--- src/rtl/round_and_pack_float.sv ---
// Round-and-pack stage: rounds a sign / biased exponent / unpacked significand
// into an IEEE-754 word of any width, behind an ap_start/ap_done handshake.
module round_and_pack_float #(
    parameter  int EXP_W  = 11,
    parameter  int FRAC_W = 52,
    parameter  int GRD_W  = 10,
    localparam int SIG_W  = FRAC_W + 2 + GRD_W,
    localparam int W      = 1 + EXP_W + FRAC_W
) (
    input  logic             ap_clk,
    input  logic             ap_rst,
    input  logic             ap_start,
    output logic             ap_done,
    output logic             ap_idle,
    output logic             ap_ready,
    input  logic             zSign,
    input  logic [EXP_W:0]   zExp,
    input  logic [SIG_W-1:0] zSig,
    input  logic [1:0]       round_mode,
    input  logic [31:0]      float_exception_flag_i,
    output logic [31:0]      float_exception_flag_o,
    output logic             float_exception_flag_o_ap_vld,
    output logic [W-1:0]     ap_return
);

    typedef enum logic [1:0] {IDLE, SHIFT, ROUND, FINISH} state_t;

    localparam logic [EXP_W-1:0] EXP_OVF    = {{(EXP_W-2){1'b1}}, 2'b01};
    localparam logic [EXP_W:0]   SIG_W_E    = (EXP_W+1)'(SIG_W);
    localparam logic [GRD_W-1:0] ROUND_MAX  = {GRD_W{1'b1}};
    localparam logic [GRD_W-1:0] ROUND_HALF = {1'b1, {(GRD_W-1){1'b0}}};
    localparam logic [31:0]      FLAG_INEXACT   = 32'h1;
    localparam logic [31:0]      FLAG_UNDERFLOW = 32'h4;
    localparam logic [31:0]      FLAG_OVERFLOW  = 32'h8;

    function automatic logic [GRD_W-1:0] round_inc(input logic [1:0] mode, input logic sign);
        logic [GRD_W-1:0] inc;
        case (mode)
            2'd0:    inc = ROUND_HALF;
            2'd1:    inc = '0;
            2'd2:    inc = sign ? ROUND_MAX : '0;
            default: inc = sign ? '0 : ROUND_MAX;
        endcase
        return inc;
    endfunction

    // Carry out of the round bits when the increment is added to them.
    function automatic logic round_carry(input logic [GRD_W-1:0] rb, input logic [GRD_W-1:0] inc);
        return rb > (ROUND_MAX - inc);
    endfunction

    function automatic logic [W-1:0] pack(input logic sign, input logic [EXP_W-1:0] e,
                                          input logic [FRAC_W+1:0] s);
        return {sign, {(W-1){1'b0}}} + ({{(FRAC_W+1){1'b0}}, e} << FRAC_W)
             + {{(EXP_W-1){1'b0}}, s};
    endfunction

    state_t            state_q, state_d;
    logic              sign_q, sign_d;
    logic [EXP_W:0]    exp_q, exp_d;
    logic [SIG_W-1:0]  sig_q, sig_d;
    logic [1:0]        mode_q, mode_d;
    logic [31:0]       flag_q, flag_d;
    logic [31:0]       raised_q, raised_d;
    logic              tiny_q, tiny_d;
    logic [W-1:0]      ret_q, ret_d;

    logic [GRD_W-1:0]  inc_in, inc_q, rb;
    logic              in_top, ovf_in;
    logic [EXP_W:0]    shift_cnt;
    logic [SIG_W-1:0]  jam;
    logic [FRAC_W+1:0] rnd_s;

    always_comb begin
        // NOTE: every variable gets a default first so no path infers a latch.
        state_d  = state_q;
        sign_d   = sign_q;
        exp_d    = exp_q;
        sig_d    = sig_q;
        mode_d   = mode_q;
        flag_d   = flag_q;
        raised_d = raised_q;
        tiny_d   = tiny_q;
        ret_d    = ret_q;

        // Overflow test on the raw inputs: does rounding push the sum into bit SIG_W-1?
        inc_in = round_inc(round_mode, zSign);
        in_top = zSig[SIG_W-1] ^ (&zSig[SIG_W-2:GRD_W] & round_carry(zSig[GRD_W-1:0], inc_in));
        ovf_in = !zExp[EXP_W] && (zExp[EXP_W-1:0] >= EXP_OVF)
                 && ((zExp[EXP_W-1:0] > EXP_OVF) || in_top);

        shift_cnt = '0 - exp_q;
        if (shift_cnt >= SIG_W_E)
            jam = {{(SIG_W-1){1'b0}}, |sig_q};
        else
            jam = (sig_q >> shift_cnt)
                | {{(SIG_W-1){1'b0}}, |(sig_q & ~({SIG_W{1'b1}} << shift_cnt))};

        inc_q = round_inc(mode_q, sign_q);
        rb    = sig_q[GRD_W-1:0];
        rnd_s = sig_q[SIG_W-1:GRD_W] + {{(FRAC_W+1){1'b0}}, round_carry(rb, inc_q)};
        if (mode_q == 2'd0 && rb == ROUND_HALF)
            rnd_s[0] = 1'b0;

        case (state_q)
            IDLE: if (ap_start) begin
                sign_d   = zSign;
                exp_d    = zExp;
                sig_d    = zSig;
                mode_d   = round_mode;
                flag_d   = float_exception_flag_i;
                raised_d = '0;
                tiny_d   = 1'b0;
                if (ovf_in) begin
                    ret_d    = {zSign, {EXP_W{1'b1}}, {FRAC_W{1'b0}}}
                             - {{(W-1){1'b0}}, inc_in == '0};
                    raised_d = FLAG_OVERFLOW | FLAG_INEXACT;
                    state_d  = FINISH;
                end else if (zExp[EXP_W]) begin
                    state_d = SHIFT;
                end else begin
                    state_d = ROUND;
                end
            end
            SHIFT: begin
                sig_d   = jam;
                exp_d   = '0;
                tiny_d  = 1'b1;
                state_d = ROUND;
            end
            ROUND: begin
                raised_d = ((rb != '0) ? FLAG_INEXACT : '0)
                         | ((rb != '0 && tiny_q) ? FLAG_UNDERFLOW : '0);
                ret_d    = pack(sign_q, (rnd_s == '0) ? '0 : exp_q[EXP_W-1:0], rnd_s);
                state_d  = FINISH;
            end
            default: state_d = IDLE;
        endcase
    end

    // NOTE: sequential state uses non-blocking assignments only.
    always_ff @(posedge ap_clk or posedge ap_rst) begin
        if (ap_rst) begin
            state_q  <= IDLE;
            sign_q   <= 1'b0;
            exp_q    <= '0;
            sig_q    <= '0;
            mode_q   <= '0;
            flag_q   <= '0;
            raised_q <= '0;
            tiny_q   <= 1'b0;
            ret_q    <= '0;
        end else begin
            state_q  <= state_d;
            sign_q   <= sign_d;
            exp_q    <= exp_d;
            sig_q    <= sig_d;
            mode_q   <= mode_d;
            flag_q   <= flag_d;
            raised_q <= raised_d;
            tiny_q   <= tiny_d;
            ret_q    <= ret_d;
        end
    end

    assign ap_done   = (state_q == FINISH);
    assign ap_ready  = ap_done;
    assign ap_idle   = (state_q == IDLE) && !ap_start;
    assign ap_return = ret_q;
    assign float_exception_flag_o        = ap_done ? (flag_q | raised_q) : float_exception_flag_i;
    assign float_exception_flag_o_ap_vld = ap_done && (raised_q != '0);

endmodule
--- config.mk ---
export PLATFORM = ihp-sg13g2
export DESIGN_NAME = round_and_pack_float
export DESIGN_NICKNAME = d
export VERILOG_FILES = /design/src/rtl/round_and_pack_float.sv
export SDC_FILE = /design/constraint.sdc
export NUM_CORES = 1
export LEC_CHECK = 0
export ABC_CLOCK_PERIOD_IN_PS = 6800
export BUFFER_PORTS_ARGS = -buffer_cell sg13g2_buf_1
export CORE_MARGIN = 20
export CORE_UTILIZATION = 50
export CTS_CLUSTER_DIAMETER = 100
export DETAILED_ROUTE_END_ITERATION = 16
export MAX_ROUTING_LAYER = Metal4
export PLACE_DENSITY = 0.7
export SLEW_MARGIN = 20
export SYNTH_ARGS = -nofsm -noshare
export SYNTH_HDL_FRONTEND = slang
export SYNTH_SLANG_ARGS = --single-unit
--- constraint.sdc ---
create_clock -name ap_clk -period 6.8 [get_ports ap_clk]
set_input_delay 0.34 -clock ap_clk [delete_from_list [all_inputs] [get_ports ap_clk]]
set_output_delay 0.34 -clock ap_clk [all_outputs]
set_load 0.02 [all_outputs]
# [After elaboration in Yosys (flattened, before gate mapping)]
# Index checks and enable logic that the tools add are counted.
[word_totals] register_bits=210 input_bits=114 output_inout_bits=100 elab_cells=93
[op_classes] n_addsub=7 n_lt_le_gt_ge=5 n_eq_ne=10 n_shift=2 muxes=28 bitwise_logic=7 n_reduce_logical=25
[op_table] cell="64-bit 2-to-1 mux" n=4
[op_table] cell="64-bit one-hot mux with 2 select lines" n=2
[op_table] cell="64-bit OR reduction" n=2
[op_table] cell="64-bit by 54-bit adder with 64-bit output" n=1
[op_table] cell="64-bit by 63-bit adder with 64-bit output" n=1
[op_table] cell="64-bit bitwise AND" n=1
[op_table] cell="32-bit 2-to-1 mux" n=2
[op_table] cell="64-bit inverter" n=1
[op_table] cell="64-bit by 1-bit bitwise OR with 64-bit output" n=1
[op_table] cell="32-bit one-hot mux with 2 select lines" n=1
[op_table] cell="64-bit by 12-bit left shift with 64-bit output (first input constant)" n=1
[op_table] cell="64-bit by 12-bit >> shifter with 64-bit output" n=1
[op_table] cell="64-bit by 1-bit subtractor with 64-bit output" n=1
[op_table] cell="10-bit one-hot mux with 3 select lines" n=2
[op_table] cell="54-bit by 1-bit adder with 54-bit output" n=1
[op_table] cell="54-bit logical NOT" n=1
[op_table] cell="53-bit AND reduction" n=1
[op_table] cell="10-bit 2-to-1 mux" n=4
[op_table] cell="32-bit bitwise OR" n=1
[op_table] cell="32-bit nonzero test" n=1
[op_table] cell="12-bit one-hot mux with 2 select lines" n=1
[op_table] cell="10-bit greater-than comparator" n=2
[op_table] cell="10-bit subtractor (first input constant)" n=2
[op_table] cell="12-bit by 7-bit >= comparator with 1-bit output (second input constant)" n=1
[op_table] cell="other kinds (27)" n=48

# [Depth between registers and ports, before layout]
# Gate-level depths: netlist of run 1.
[depth] word_depth=11 ltp_mapped=15 mapped_depth_nobuf=9

# [Worst setup path after synthesis of run 1]
# OpenSTA, ideal clock, no wires.
[synth_path] path_kind="register to register" start="reg sig_q[14]" end="reg ret_q[58] (netlist: ap_return[58])" setup_time_ps=136 t_arrival_ps=1866 required_time_ps=6664 slack_ps=4799 stages_incl_launch_ff=15 path_buffers=5 synth_period_minus_slack_ps=2001 cell_sequence="dfrbpq_1 > buf_16 > nand4_1 > buf_4 > nor4_2 > and4_1 > buf_4 > and2_1 > buf_1 > mux2_1 > nand3b_1 > nor4_2 > and2_1 > buf_4 > a221oi_1"
[synth_via] elab_chain_cells=6
[synth_rtl] element="from (decl)" line="61" text="logic [SIG_W-1:0] sig_q, sig_d;"
[synth_rtl] element="from (signal assigned)" line="157" text="sig_q <= sig_d;"
[synth_rtl] element="54-bit by 1-bit adder with 54-bit output *" line="101" text="rnd_s = sig_q[SIG_W-1:GRD_W] + {{(FRAC_W+1){1'b0}}, round_carry(rb, inc_q)};"
[synth_rtl] element="54-bit logical NOT" line="134" text="ret_d = pack(sign_q, (rnd_s == '0) ? '0 : exp_q[EXP_W-1:0], rnd_s);"
[synth_rtl] element="11-bit 2-to-1 mux" line="134"
[synth_rtl] element="64-bit by 63-bit adder with 64-bit output" line="54" text="return {sign, {(W-1){1'b0}}} + ({{(FRAC_W+1){1'b0}}, e} << FRAC_W)"
[synth_rtl] element="64-bit by 54-bit adder with 64-bit output *" line="55" text="+ {{(EXP_W-1){1'b0}}, s};"
[synth_rtl] element="64-bit one-hot mux with 2 select lines *" line="105" text="case (state_q)"
[synth_rtl] element="to (signal assigned)" line="162" text="ret_q <= ret_d;"
[synth_rtl] element="to (decl)" line="66" text="logic [W-1:0] ret_q, ret_d;"
# Mark *: on every way between the ends. The rest lies on a longest branch, timed or not.
# A chain may end at the register's enable or synchronous reset.

# [Worst setup path after layout of run 1]
[layout_path] start="reg exp_q[1]" end="reg sig_q[47]"
[layout_via] elab_chain_cells=5 elab_cells_between_ends=6 classes_between="add/sub: 1; order compare: 1; shift: 1; mux: 2; bitwise: 1"
[layout_rtl] element="from (decl)" line="60" text="logic [EXP_W:0] exp_q, exp_d;"
[layout_rtl] element="from (signal assigned)" line="156" text="exp_q <= exp_d;"
[layout_rtl] element="1-bit by 12-bit subtractor with 12-bit output *" line="92" text="shift_cnt = '0 - exp_q;"
[layout_rtl] element="64-bit by 12-bit >> shifter with 64-bit output" line="96" text="jam = (sig_q >> shift_cnt)"
[layout_rtl] element="64-bit by 1-bit bitwise OR with 64-bit output" line="97" text="| {{(SIG_W-1){1'b0}}, |(sig_q & ~({SIG_W{1'b1}} << shift_cnt))};"
[layout_rtl] element="64-bit 2-to-1 mux *" line="93" text="if (shift_cnt >= SIG_W_E)"
[layout_rtl] element="64-bit one-hot mux with 2 select lines *" line="105"
# Marks and branches as above.

==> summary.txt, run 1 <==
SYNTHESIS
--------------------------------------------------------------------------------
Mean post-synth cell area .........................................  15.09 sq um
Cell area after synthesis .........................................  28810 sq um
Xor and xnor area share after synthesis ...........................      0.03376
Area fraction in compound gates after synthesis ...................       0.1502
Area fraction in and, or, nand and nor cells after synthesis ......       0.1854
Number of warnings issued by yosys ................................            1
Number of instances in the synthesized netlist ....................         1909
FF+latch count, synth .............................................          181
Number of library cell types mapped by synthesis ..................           34
Synthesized netlist net count .....................................         2023
Sequential fraction of the synthesis area .........................       0.3078
Mux cell area share after synthesis ...............................       0.2191
Combinational family with the most area after synthesis ........... multiplexers

WORST SETUP PATH
--------------------------------------------------------------------------------
Library cell appearing most often on the critical path ............        buf_1
Max stage delay cell, worst path ..................................       nor4_1
Setup slack of the most critical reg-to-reg path ..................      3.37 ns
Critical Path End Type ............................................     register
Critical path peak fanout .........................................            8
Delay contributed by the slowest stage of the critical path .......      0.59 ns
Capture point of the worst reg-to-reg path ........................    sig_q[47]
Origin of the critical flop-to-flop path ..........................     exp_q[1]
Critical path cell sequence ....................................... buf_1 -> or4_1 -> nor4_1 -> mux2_1 -> buf_1 -> buf_1 -> buf_1 -> buf_1 -> nand2_1 -> mux2_1 -> a21oi_1 -> a21o_1 -> a22oi_1 -> o21ai_1
Arrival time of data at the critical path endpoint ................      3.67 ns
Critical path class ...............................................      reg2reg
Element type at the critical path start ...........................     register
Number of cell instances on the worst register-to-register path ...           14
Required time worst endpoint ......................................      7.04 ns

TIMING
--------------------------------------------------------------------------------
Number of hold-slack violations in the final timing report ........            0
Period utilisation layout .........................................       0.5042
Max-slew violation count ..........................................            0
Fin Clk Skew ......................................................   0.01011 ns
Setup Total Neg Slack .............................................         0 ns
Number of setup violations in the final report ....................            0
Max Clk Rate ......................................................    291.7 MHz
Slew HR ...........................................................       0.5826
Worst slew pin tran ...............................................     1.047 ns
Unrepaired setup endpoints after global routing ...................           no
Number of max-fanout violations in the final report ...............            1
Final Critical Period .............................................     3.429 ns
Tightest hold margin ..............................................    0.1538 ns

GLOBAL ROUTE
--------------------------------------------------------------------------------
GR Overflow Total .................................................            0
Pin count of the biggest net entering global routing ..............           17
Number of global-route vias before repair .........................        16043
Total global routing track utilization ............................       0.1942
Number of antenna violations at the first check in global routing .            0
Wire length of the first global-routing pass ......................    124500 um

LAYOUT
--------------------------------------------------------------------------------
Fill cell total of the finished layout ............................         3147
Layout net count ..................................................         2258
Highest-count cells in the layout ignoring fill and taps .......... 470 x buf_1, 226 x mux2_1, 183 x o21ai_1
Synthesis-to-finish area growth ...................................       8.099%
Antenna fix cells .................................................            0
Commonest non-fill, non-tap cell in the layout ....................        buf_1
Fraction of final layout cells sized beyond drive strength 1 ......      0.02555

DRT
--------------------------------------------------------------------------------
Routed vias .......................................................        16303
Routed Antenna Nets ...............................................            0
Starting DRC count in detailed routing ............................         1693
Number of vias per cell after detailed routing ....................        7.572
Aggregate routed wire length ......................................     85460 um
Router iterations before antenna repair ...........................            5
Wire length per cell ..............................................     39.69 um
Remaining DRCs ....................................................            0

POWER AND IR DROP
--------------------------------------------------------------------------------
Total Power Consumption ...........................................   0.007454 W
Leakage dissipation ...............................................      1719 nW
Largest voltage drop on the vdd net ...............................   0.004699 V
Areal power density over the cells ................................ 239.3 nW/um^2

CLOCK NETWORK
--------------------------------------------------------------------------------
Hold-fix buffers at CTS ...........................................            0
Post-CTS setup repair buffer count ................................            0
Clock tree sinks ..................................................          181
Root Driver .......................................................        buf_8
CTS tree ..........................................................         done
Resized Gates After CTS ...........................................            0
Maximum clock path buffer count ...................................            3
Total clock buffers created by CTS ................................           49
Max H-tree Level ..................................................            5
CTS clk-pin slew, worst paths .....................................      0.03 ns
Latest clock arrival within the worst-skew pair ...................      0.39 ns

WORST HOLD PATH
--------------------------------------------------------------------------------
Cell depth of the worst hold path .................................            3
Worst min-delay path endpoint .....................................    sig_q[63]
Critical hold path startpoint .....................................     zSig[63]
Class of the worst hold path ......................................       in2reg

OUTCOME
--------------------------------------------------------------------------------
Failing checks .................................................... fanout limit
Result of the run ................................................. finished with violations

RUN
--------------------------------------------------------------------------------
Number of maximum-capacitance constraint violations ...............            0

FLOORPLANNING
--------------------------------------------------------------------------------
I/O pin count .....................................................          214
Initial core utilization ..........................................       0.5132
DIE AREA ..........................................................  78420 sq um
Tapcell count .....................................................            0
Vert. Die Dim .....................................................     280.0 um
Placeable core region .............................................  56130 sq um
Row Count .........................................................           62
Chip Width ........................................................     280.0 um

PLACEMENT
--------------------------------------------------------------------------------
HPWL after detailed placement .....................................     69870 um
Quantity of I/O buffers inserted on ports .........................          213
Last weighted congestion value of the routability-driven placer ...       0.8191

==> metal layers <==
layer	part of all wire	global-route usage	wire length, um
Metal2	0.42	0.3193	35790
Metal3	0.47	0.2338	39880
Metal4	0.11	0.01906	9792
Metal5	0	-	0
==> worst max path at each step <==
stage                     startpoint            to  slack, ns
final                       exp_q[1]     sig_q[47]       3.37
after global routing        exp_q[1]     sig_q[15]       3.18
after CTS                   exp_q[1]     sig_q[15]       3.48
after detailed placement    exp_q[1]     sig_q[47]       3.50
after global placement      exp_q[1]     sig_q[15]       3.51
after floorplan               ap_rst  ap_return[0]       3.18
==> area by class of cell <==
cell class / count / area [sq um] / area share
Multi-Input combinational cell: 1378 / 16950 / 0.5443
Sequential cell: 181 / 8867 / 0.2847
Timing Repair Buffer: 470 / 3411 / 0.1095
Clock buffer: 49 / 1504 / 0.04830
Inverter: 64 / 348.4 / 0.01119
Clock inverter: 11 / 59.88 / 0.001923
==> Yosys cell counts, drive strengths merged <==
master,instances,share of area
buf,286,0.092
mux2,226,0.14
o21ai,183,0.058
dfrbpq,181,0.31
nand2,166,0.042
a21oi,119,0.038
nor2,113,0.029
a22oi,64,0.024
inv,64,0.012
mux4,58,0.077
nand3,57,0.018
nand4,49,0.019
a221oi,48,0.024
and2,40,0.013
nor3,39,0.012
xnor2,38,0.019
nor4,32,0.014
xor2,29,0.015
nor2b,22,0.0069
or2,16,0.0050
a21o,15,0.0066
and3,14,0.0062
and4,13,0.0066
nand2b,13,0.0041
or3,11,0.0048
or4,10,0.0050
nand3b,3,0.0013
==> registers in the layout (all words and copies together), names as in the netlist <==
name	cells
mode_q	2
flag_q	32
sig_q	64
sign_q	1
exp_q	12
state_q	2
ap_return	64
tiny_q	1
raised_q	3
==> critical path, delay by kind of cell (launching register included) <==
family | cells | cell delay [ns]
buffers and inverters | 5 | 0.97
AOI/OAI and AO/OA | 4 | 0.55
and+or+nand+nor | 3 | 1.07
muxes | 2 | 0.53
DFF | 1 | 0.17
==> per-stage QoR <==
stage | setup slack (ns) | cell area [sq um] | util | instances
after floorplan | 3.179 | 28810 | - | 1909
after global placement | 3.510 | 29580 | 0.5269 | 2093
after detailed placement | 3.496 | 29580 | 0.5269 | 2093
after CTS | 3.480 | 31140 | 0.5548 | 2153
after global routing | 3.182 | 31140 | 0.5548 | 2153
final | 3.371 | 31140 | 0.5548 | 2153
==> power by group <==
group | switching [W] | internal, W
registers | 0.000322 | 0.00213
logic | 0.00229 | 0.00165
clock network | 0.000359 | 0.000704
==> cell families after synthesis <==
logic type,count (synthesis)
XOR/XNOR,67
buffers and inverters,350
AND/OR/NAND/NOR,598
flip-flops,181
AO/OA/AOI/OAI,429
multiplexers,284
No activity file was read; power rests on OpenSTA's default activity.
==> run 2: changes to the inputs <==
ABC_AREA = 1   (was not set)
ABC_CLOCK_PERIOD_IN_PS = 3400   (was 6800)
PLACE_DENSITY = 0.71   (was 0.7)
clock period = 3.4 ns   (was 6.8 ns; I/O delays follow)
==> run 2 against run 1 <==
  * The flow finishes with violations (fanout limit, setup timing)
  * Clock-buffer cell count is the same
  * Area after synthesis shrank 8.2%
  * Final cell count rose by 30%
  * Die area fell by 7.1%
  * Cell area up 3.0%
  * Synthesized cell count increased by 17%
  * Utilization increased by 6.2 points
  * Routed wire length fell by 4.5%
  * Non-clock buffer count increased by 224
  * Highest routed layer unchanged
==> summary.txt, run 2 <==
OUTCOME
--------------------------------------------------------------------------------
Result of the run ................................................. finished with violations
Failing checks .................................................... fanout limit, setup timing

SYNTHESIS
--------------------------------------------------------------------------------
Xor and xnor area share after synthesis ...........................      0.01647   -0.01729
Leading area contributor after synthesis ..........................     dfrbpq_1
FF+latch count, synth .............................................          181   unchanged
Number of library cell types mapped by synthesis ..................           33   -2.9%
Fraction of post-synthesis cell area in the top cell type by area .       0.3354   +0.02757
Flip-flop cell with the highest count after synthesis .............     dfrbpq_1
Mux cell area share after synthesis ...............................      0.02676   -0.1923
Area fraction in and, or, nand and nor cells after synthesis ......       0.2838   +0.09841
Number of instances in the synthesized netlist ....................         2230   +17%
Synthesized netlist net count .....................................         2344   +16%
Cell area after synthesis .........................................  26440 sq um   -8.2%
Number of warnings issued by yosys ................................            1   unchanged
Combinational family with the most area after synthesis ........... simple AND/OR/NAND/NOR gates
Cells taking the most area after synthesis ........................ dfrbpq_1 34%, nand2_1 10%, o21ai_1 8.9%
Area fraction in compound gates after synthesis ...................       0.2200   +0.06977
Top-count cell post-synth .........................................      nand2_1
Most used standard cells in the synthesized netlist ............... 370 x nand2_1, 260 x o21ai_1, 255 x inv_1
Sequential fraction of the synthesis area .........................       0.3354   +0.02757
Mean post-synth cell area .........................................  11.86 sq um   -21%

TIMING
--------------------------------------------------------------------------------
Final Critical Period .............................................     4.596 ns   +1.168 ns
Post-route setup slack ............................................    -1.196 ns   -4.568 ns
Period utilisation layout .........................................        1.352   +0.8477
Fin Clk Skew ......................................................  0.008420 ns   -0.001688 ns
Number of setup violations in the final report ....................           26   +26
Max Clk Rate ......................................................    217.6 MHz   -25%
Slew HR ...........................................................       0.8012   +0.2186
Unrepaired setup endpoints after global routing ...................          yes
Worst slew pin tran ...............................................    0.4985 ns   -0.5480 ns
Max-slew violation count ..........................................            0   unchanged
Number of max-fanout violations in the final report ...............            1   unchanged
Number of hold-slack violations in the final timing report ........            0   unchanged

FLOORPLANNING
--------------------------------------------------------------------------------
I/O pin count .....................................................          214   unchanged
Chip Width ........................................................     270.0 um   -3.6%
Placeable core region .............................................  52040 sq um   -7.3%
Initial core utilization ..........................................       0.5082   -0.005061
Vert. Die Dim .....................................................     270.0 um   -3.6%
Row Count .........................................................           60   -3.2%
Tapcell count .....................................................            0   unchanged
DIE AREA ..........................................................  72880 sq um   -7.1%

CLOCK NETWORK
--------------------------------------------------------------------------------
CTS tree ..........................................................         done
Maximum clock path buffer count ...................................            3   unchanged
Clock tree sinks ..................................................          181   unchanged
Root Driver .......................................................        buf_8
Total clock buffers created by CTS ................................           49   unchanged
Max H-tree Level ..................................................            5   unchanged
Latest clock arrival within the worst-skew pair ...................      0.37 ns   -0.02 ns
CTS clk-pin slew, worst paths .....................................      0.03 ns   about the same

LAYOUT
--------------------------------------------------------------------------------
Post-Route Utilization ............................................       0.6165   +0.06174
Layout net count ..................................................         2907   +29%
Register Area .....................................................   8871 sq um   about the same
Final Cell Area ...................................................  32080 sq um   +3.0%
Fill cell total of the finished layout ............................         2910   -7.5%
Fraction of final layout cells sized beyond drive strength 1 ......      0.05496   +0.02941
Antenna fix cells .................................................            0   unchanged
Area of the multi-input gates .....................................  14620 sq um   -14%
Highest-count cells in the layout ignoring fill and taps .......... 636 x buf_1, 354 x nand2_1, 262 x inv_1
Synthesis-to-finish area growth ...................................       21.33%
Commonest non-fill, non-tap cell in the layout ....................        buf_1

WORST SETUP PATH
--------------------------------------------------------------------------------
Critical Path End Type ............................................     register
Required time worst endpoint ......................................      3.66 ns   -3.38 ns
Top Family by Delay on Critical Path .............................. simple AND/OR/NAND/NOR gates
Critical path peak fanout .........................................            5   -3
Number of cell instances on the worst register-to-register path ...           40   +26
Arrival time of data at the critical path endpoint ................      4.85 ns   +1.18 ns
Element type at the critical path start ...........................     register
Critical path class ...............................................      reg2reg
Delay contributed by the slowest stage of the critical path .......      0.19 ns   -0.40 ns
Crit path buf inv count ...........................................            4   -1
Library cell appearing most often on the critical path ............       nor3_2
Max stage delay cell, worst path ..................................     dfrbpq_2
Cell count along the critical path ................................           40   +26

DRT
--------------------------------------------------------------------------------
Remaining DRCs ....................................................            0   unchanged
Aggregate routed wire length ......................................     81610 um   -4.5%
Starting DRC count in detailed routing ............................         1871   +11%
Routed vias .......................................................        17996   +10%
Routed Antenna Nets ...............................................            0   unchanged
Router iterations before antenna repair ...........................            7   +2
Number of vias per cell after detailed routing ....................        6.423   -15%
Wire length per cell ..............................................     29.13 um   -27%

PLACEMENT
--------------------------------------------------------------------------------
Post-placement setup slack ........................................    -1.120 ns   -4.616 ns
HPWL after detailed placement .....................................     67210 um   -3.8%
Quantity of I/O buffers inserted on ports .........................          213   unchanged
Post-place instance area ..........................................  29550 sq um   about the same
Last weighted congestion value of the routability-driven placer ...       0.9334   +14%

GLOBAL ROUTE
--------------------------------------------------------------------------------
Wire length of the first global-routing pass ......................    120000 um   -3.6%
Pin count of the biggest net entering global routing ..............           17   unchanged
Number of global-route vias before repair .........................        17167   +7.0%
Total global routing track utilization ............................       0.1960   +0.001805
Number of antenna violations at the first check in global routing .            0   unchanged
GR Overflow Total .................................................            0   unchanged

WORST HOLD PATH
--------------------------------------------------------------------------------
Cell depth of the worst hold path .................................            3   unchanged
Class of the worst hold path ......................................       in2reg

RUN
--------------------------------------------------------------------------------
Number of maximum-capacitance constraint violations ...............            0   unchanged

==> run 2: cell count changes after synthesis, sizes merged, moves of 65 or more <==
cell,delta
o21ai,+77
nor2,+128
buf,-104
mux2,-187
a22oi,+65
nand2,+211
inv,+211
==> run 2: repair_timing <==
item / 4_1_cts / 5_1_grt
endpoints found under the hold margin: 34 / 0
pin swaps: 4 / 29
setup endpoints to repair: 25 / 81
setup buffers: 13 / 27
gates resized for setup: 12 / 41
hold buffers: 34 / 0
==> run 2: per-layer routing <==
metal / wire length, um / GRT usage
Metal2: 36970 / 0.3300
Metal5: 0 / -
Metal3: 37670 / 0.2352
Metal4: 6972 / 0.01203
==> run 2: path summary, 6_finish.rpt <==
| kind | startpoint | endpoint | slack, ns |
|---|---|---|---|
| max in group asynchronous | ap_rst | sig_q[60] | 2.30 |
| worst min register to register | flag_q[10] | flag_q[10] | 0.29 |
| worst min-delay path | zExp[8] | exp_q[8] | 0.03 |
| worst max-delay path | mode_q[0] | ap_return[63] | -1.20 |
| worst max register to register | mode_q[0] | ap_return[63] | -1.20 |
| min in group asynchronous | ap_rst | ap_return[26] | 0.09 |
==> run 2: layout make-up <==
cell class,instances,share of cell area
Multi-Input combinational cell,1592,0.4558
Timing Repair Buffer,694,0.1709
Clock inverter,11,0.001866
Sequential cell,181,0.2765
Inverter,275,0.04813
Clock buffer,49,0.04688
==> run 2: through the flow <==
step	hold slack, ns	setup TNS (ns)	cells
finish	0.03122	-16.14	2802
global route	0.008773	-27.39	2802
CTS	0.001003	-13.20	2789
detailed placement	0.2848	-15.12	2684
global placement	0.2803	-11.24	2684
floorplan	0.2688	-14.41	2230
==> run 2: cells by family after synthesis <==
group | Yosys count
AO/OA/AOI/OAI | 599
XOR/XNOR | 30
buffers and inverters | 457
flip-flops | 181
multiplexers | 39
AND/OR/NAND/NOR | 924
==> run 2: worst min-delay path: cells and delay by family <==
kind	cells	cell delay [ns]
buf+inv	1	0.06
compound gates	1	0.06
simple gates	1	0.06
Power of run 2 is not shown: default switching activity piles up to over one toggle a cycle in this logic, so the estimate is an artifact.
==> run 3: changes to the inputs <==
ABC_AREA = not set   (was 1)
PLACE_DENSITY = 0.7   (was 0.71)
==> run 3 against run 2 <==
  * The run ends with fanout limit unresolved
  * Cell area down 0.22%
  * Critical path type unchanged
  * Die area up 7.6%
  * Utilization down 4.6 points
  * Global-route usage up 0.43 points
  * Sequential cell count unchanged
  * Final cell count down 21%
  * Sequential share of layout area about the same
  * Hold slack worse by 0.0097 ns
  * First-iteration DRC count down 6.1%
  * Register-to-register slack better by 1.7 ns
==> summary.txt, run 3 (synthesized netlist as in run 1, its figures left out) <==
WORST HOLD PATH
--------------------------------------------------------------------------------
Class of the worst hold path ......................................       in2reg

WORST SETUP PATH
--------------------------------------------------------------------------------
First element of the critical path ................................    sig_q[11]
Capture point of the worst reg-to-reg path ........................ ap_return[62]
Critical path cell sequence ....................................... nand4_1 -> nor4_2 -> and4_1 -> buf_2 -> nand2_1 -> mux2_1 -> nand4_1 -> nor4_2 -> and2_1 -> a221oi_1
Critical path peak fanout .........................................            8   +3
Number of cell instances on the worst register-to-register path ...           10   -75%
Arrival time of data at the critical path endpoint ................      3.17 ns   -1.68 ns
Critical Path Sink ................................................ ap_return[62]
Origin of the critical flop-to-flop path ..........................    sig_q[11]
Top Family by Delay on Critical Path .............................. simple AND/OR/NAND/NOR gates
Delay contributed by the slowest stage of the critical path .......      0.54 ns   +0.35 ns
Max stage delay cell, worst path ..................................      nand4_1
Crit path buf inv count ...........................................            1   -3
Cell count along the critical path ................................           10   -75%
Element type at the critical path start ...........................     register
Required time worst endpoint ......................................      3.65 ns   about the same
Critical Path End Type ............................................     register
Critical path class ...............................................      reg2reg
Setup slack of the most critical reg-to-reg path ..................      0.47 ns   +1.67 ns

PLACEMENT
--------------------------------------------------------------------------------
Placed Instances ..................................................         2105   -22%
HPWL after detailed placement .....................................     70680 um   +5.2%
Post-placement setup slack ........................................    0.6469 ns   +1.767 ns
Quantity of I/O buffers inserted on ports .........................          213   unchanged
Last weighted congestion value of the routability-driven placer ...       0.8607   -7.8%
Post-place instance area ..........................................  29730 sq um   +0.59%

GLOBAL ROUTE
--------------------------------------------------------------------------------
Total global routing track utilization ............................       0.2002   +0.004281
Number of antenna violations at the first check in global routing .            0   unchanged
Wire length of the first global-routing pass ......................    128800 um   +7.3%
Number of global-route vias before repair .........................        16471   -4.1%
GR Overflow Total .................................................            0   unchanged
Pin count of the biggest net entering global routing ..............           17   unchanged

FLOORPLANNING
--------------------------------------------------------------------------------
I/O pin count .....................................................          214   unchanged
Placeable core region .............................................  56130 sq um   +7.9%
Chip Width ........................................................     280.0 um   +3.7%
Vert. Die Dim .....................................................     280.0 um   +3.7%
Row Count .........................................................           62   +3.3%
DIE AREA ..........................................................  78420 sq um   +7.6%
Tapcell count .....................................................            0   unchanged
Initial core utilization ..........................................       0.5132   +0.005061

TIMING
--------------------------------------------------------------------------------
Post-route setup slack ............................................    0.4738 ns   +1.670 ns
Number of hold-slack violations in the final timing report ........            0   unchanged
Number of max-fanout violations in the final report ...............            1   unchanged
Max-slew violation count ..........................................            0   unchanged
Slew HR ...........................................................       0.7743   -0.02693
Period utilisation layout .........................................       0.8607   -0.4912
Number of setup violations in the final report ....................            0   -100%
Fin Clk Skew ......................................................   0.01369 ns   +0.005274 ns
Tightest hold margin ..............................................   0.02154 ns   -0.009689 ns
Final Critical Period .............................................     2.926 ns   -1.670 ns
Max Clk Rate ......................................................    341.7 MHz   +57%
Unrepaired setup endpoints after global routing ...................           no
Worst slew pin tran ...............................................    0.5660 ns   +0.06753 ns
Setup Total Neg Slack .............................................         0 ns   +16.14 ns

DRT
--------------------------------------------------------------------------------
Number of vias per cell after detailed routing ....................        7.607   +18%
Router iterations before antenna repair ...........................            5   -2
Starting DRC count in detailed routing ............................         1756   -6.1%
Routed Antenna Nets ...............................................            0   unchanged
Routed vias .......................................................        16804   -6.6%
Wire length per cell ..............................................     39.91 um   +37%
Aggregate routed wire length ......................................     88160 um   +8.0%
Remaining DRCs ....................................................            0   unchanged

LAYOUT
--------------------------------------------------------------------------------
Cell Count, Final, Fillers Out ....................................         2209   -21%
Commonest non-fill, non-tap cell in the layout ....................        buf_1
Highest-count cells in the layout ignoring fill and taps .......... 468 x buf_1, 226 x mux2_1, 183 x o21ai_1
Synthesis-to-finish area growth ...................................       11.12%
Final Cell Area ...................................................  32010 sq um   -0.22%
Fraction of final layout cells sized beyond drive strength 1 ......      0.03169   -0.02327
Layout net count ..................................................         2314   -20%
Antenna fix cells .................................................            0   unchanged
Fill cell total of the finished layout ............................         3108   +6.8%

CLOCK NETWORK
--------------------------------------------------------------------------------
Maximum clock path buffer count ...................................            3   unchanged
Clock tree sinks ..................................................          181   unchanged
Resized Gates After CTS ...........................................            0   -12
Root Driver .......................................................        buf_8
CTS tree ..........................................................         done
Total clock buffers created by CTS ................................           49   unchanged
CTS clk-pin slew, worst paths .....................................      0.04 ns   about the same
Post-CTS setup repair buffer count ................................            0   -13
Max H-tree Level ..................................................            5   unchanged
Latest clock arrival within the worst-skew pair ...................      0.39 ns   +0.02 ns

OUTCOME
--------------------------------------------------------------------------------
Failing checks .................................................... fanout limit
Result of the run ................................................. finished with violations

POWER AND IR DROP
--------------------------------------------------------------------------------
Areal power density over the cells ................................ 472.4 nW/um^2
Largest voltage drop on the vdd net ...............................   0.008148 V
Leakage dissipation ...............................................      1682 nW

RUN
--------------------------------------------------------------------------------
Number of maximum-capacitance constraint violations ...............            0   unchanged

[run 3: report_power, final]
group          total [W]  internal (W)  switching, W
combinational    0.00806       0.00338       0.00468
sequential       0.00491       0.00426      0.000647
clock            0.00215       0.00141      0.000740
[run 3: worst reg2reg max path: stages, from the launching register on]
cell and delay [ns]:
dfrbpq_1 0.32, nand4_1 0.54, nor4_2 0.38, and4_1 0.32
buf_2 0.16, nand2_1 0.10, mux2_1 0.18, nand4_1 0.16
nor4_2 0.33, and2_1 0.23, a221oi_1 0.06
[run 3: cell type report]
class                   count  area [sq um]  area share
clock buffers              49          1504     0.04699
flip-flops and latches    181          8867      0.2770
inverters                  64         350.2     0.01094
repair buffers            526          4278      0.1337
clock inverters            11         59.88    0.001870
multi-input cells        1378         16950      0.5296
[run 3: what timing repair did]
item                                    CTS  global route
hold buffers                             44             0
endpoints found under the setup margin    0             0
endpoints found under the hold margin    44             0
[run 3: how the worst min path moves through the flow]
stage / from / endpoint / slack, ns / depth (start not counted)
finish: zExp[8] / exp_q[8] / 0.02 / 3
global route: zExp[8] / exp_q[8] / 0.02 / 3
global placement: ap_return[0] / ap_return[0] / 0.28 / 2
detailed placement: ap_return[36] / ap_return[36] / 0.28 / 2
floorplan: tiny_q / raised_q[2] / 0.27 / 2
CTS: zExp[0] / exp_q[0] / 0.002 / 3
[run 3: metrics by stage]
stage	utilization	total power, W
after global placement	0.5296	0.01251
final	0.5703	0.01512
after CTS	0.5703	0.01480
after detailed placement	0.5296	0.01257
after global routing	0.5703	0.01573
after floorplan	-	0.01053
[run 3: per-layer routing]
layer / vias to the layer above / GRT usage / wire length [um] / share of wire
Metal3: 1192 / 0.2464 / 41870 / 0.47
Metal5: - / - / 0 / 0
Metal2: 8033 / 0.3335 / 38340 / 0.43
Metal4: 0 / 0.008900 / 7945 / 0.090
Metal1: 7579 / - / - / -
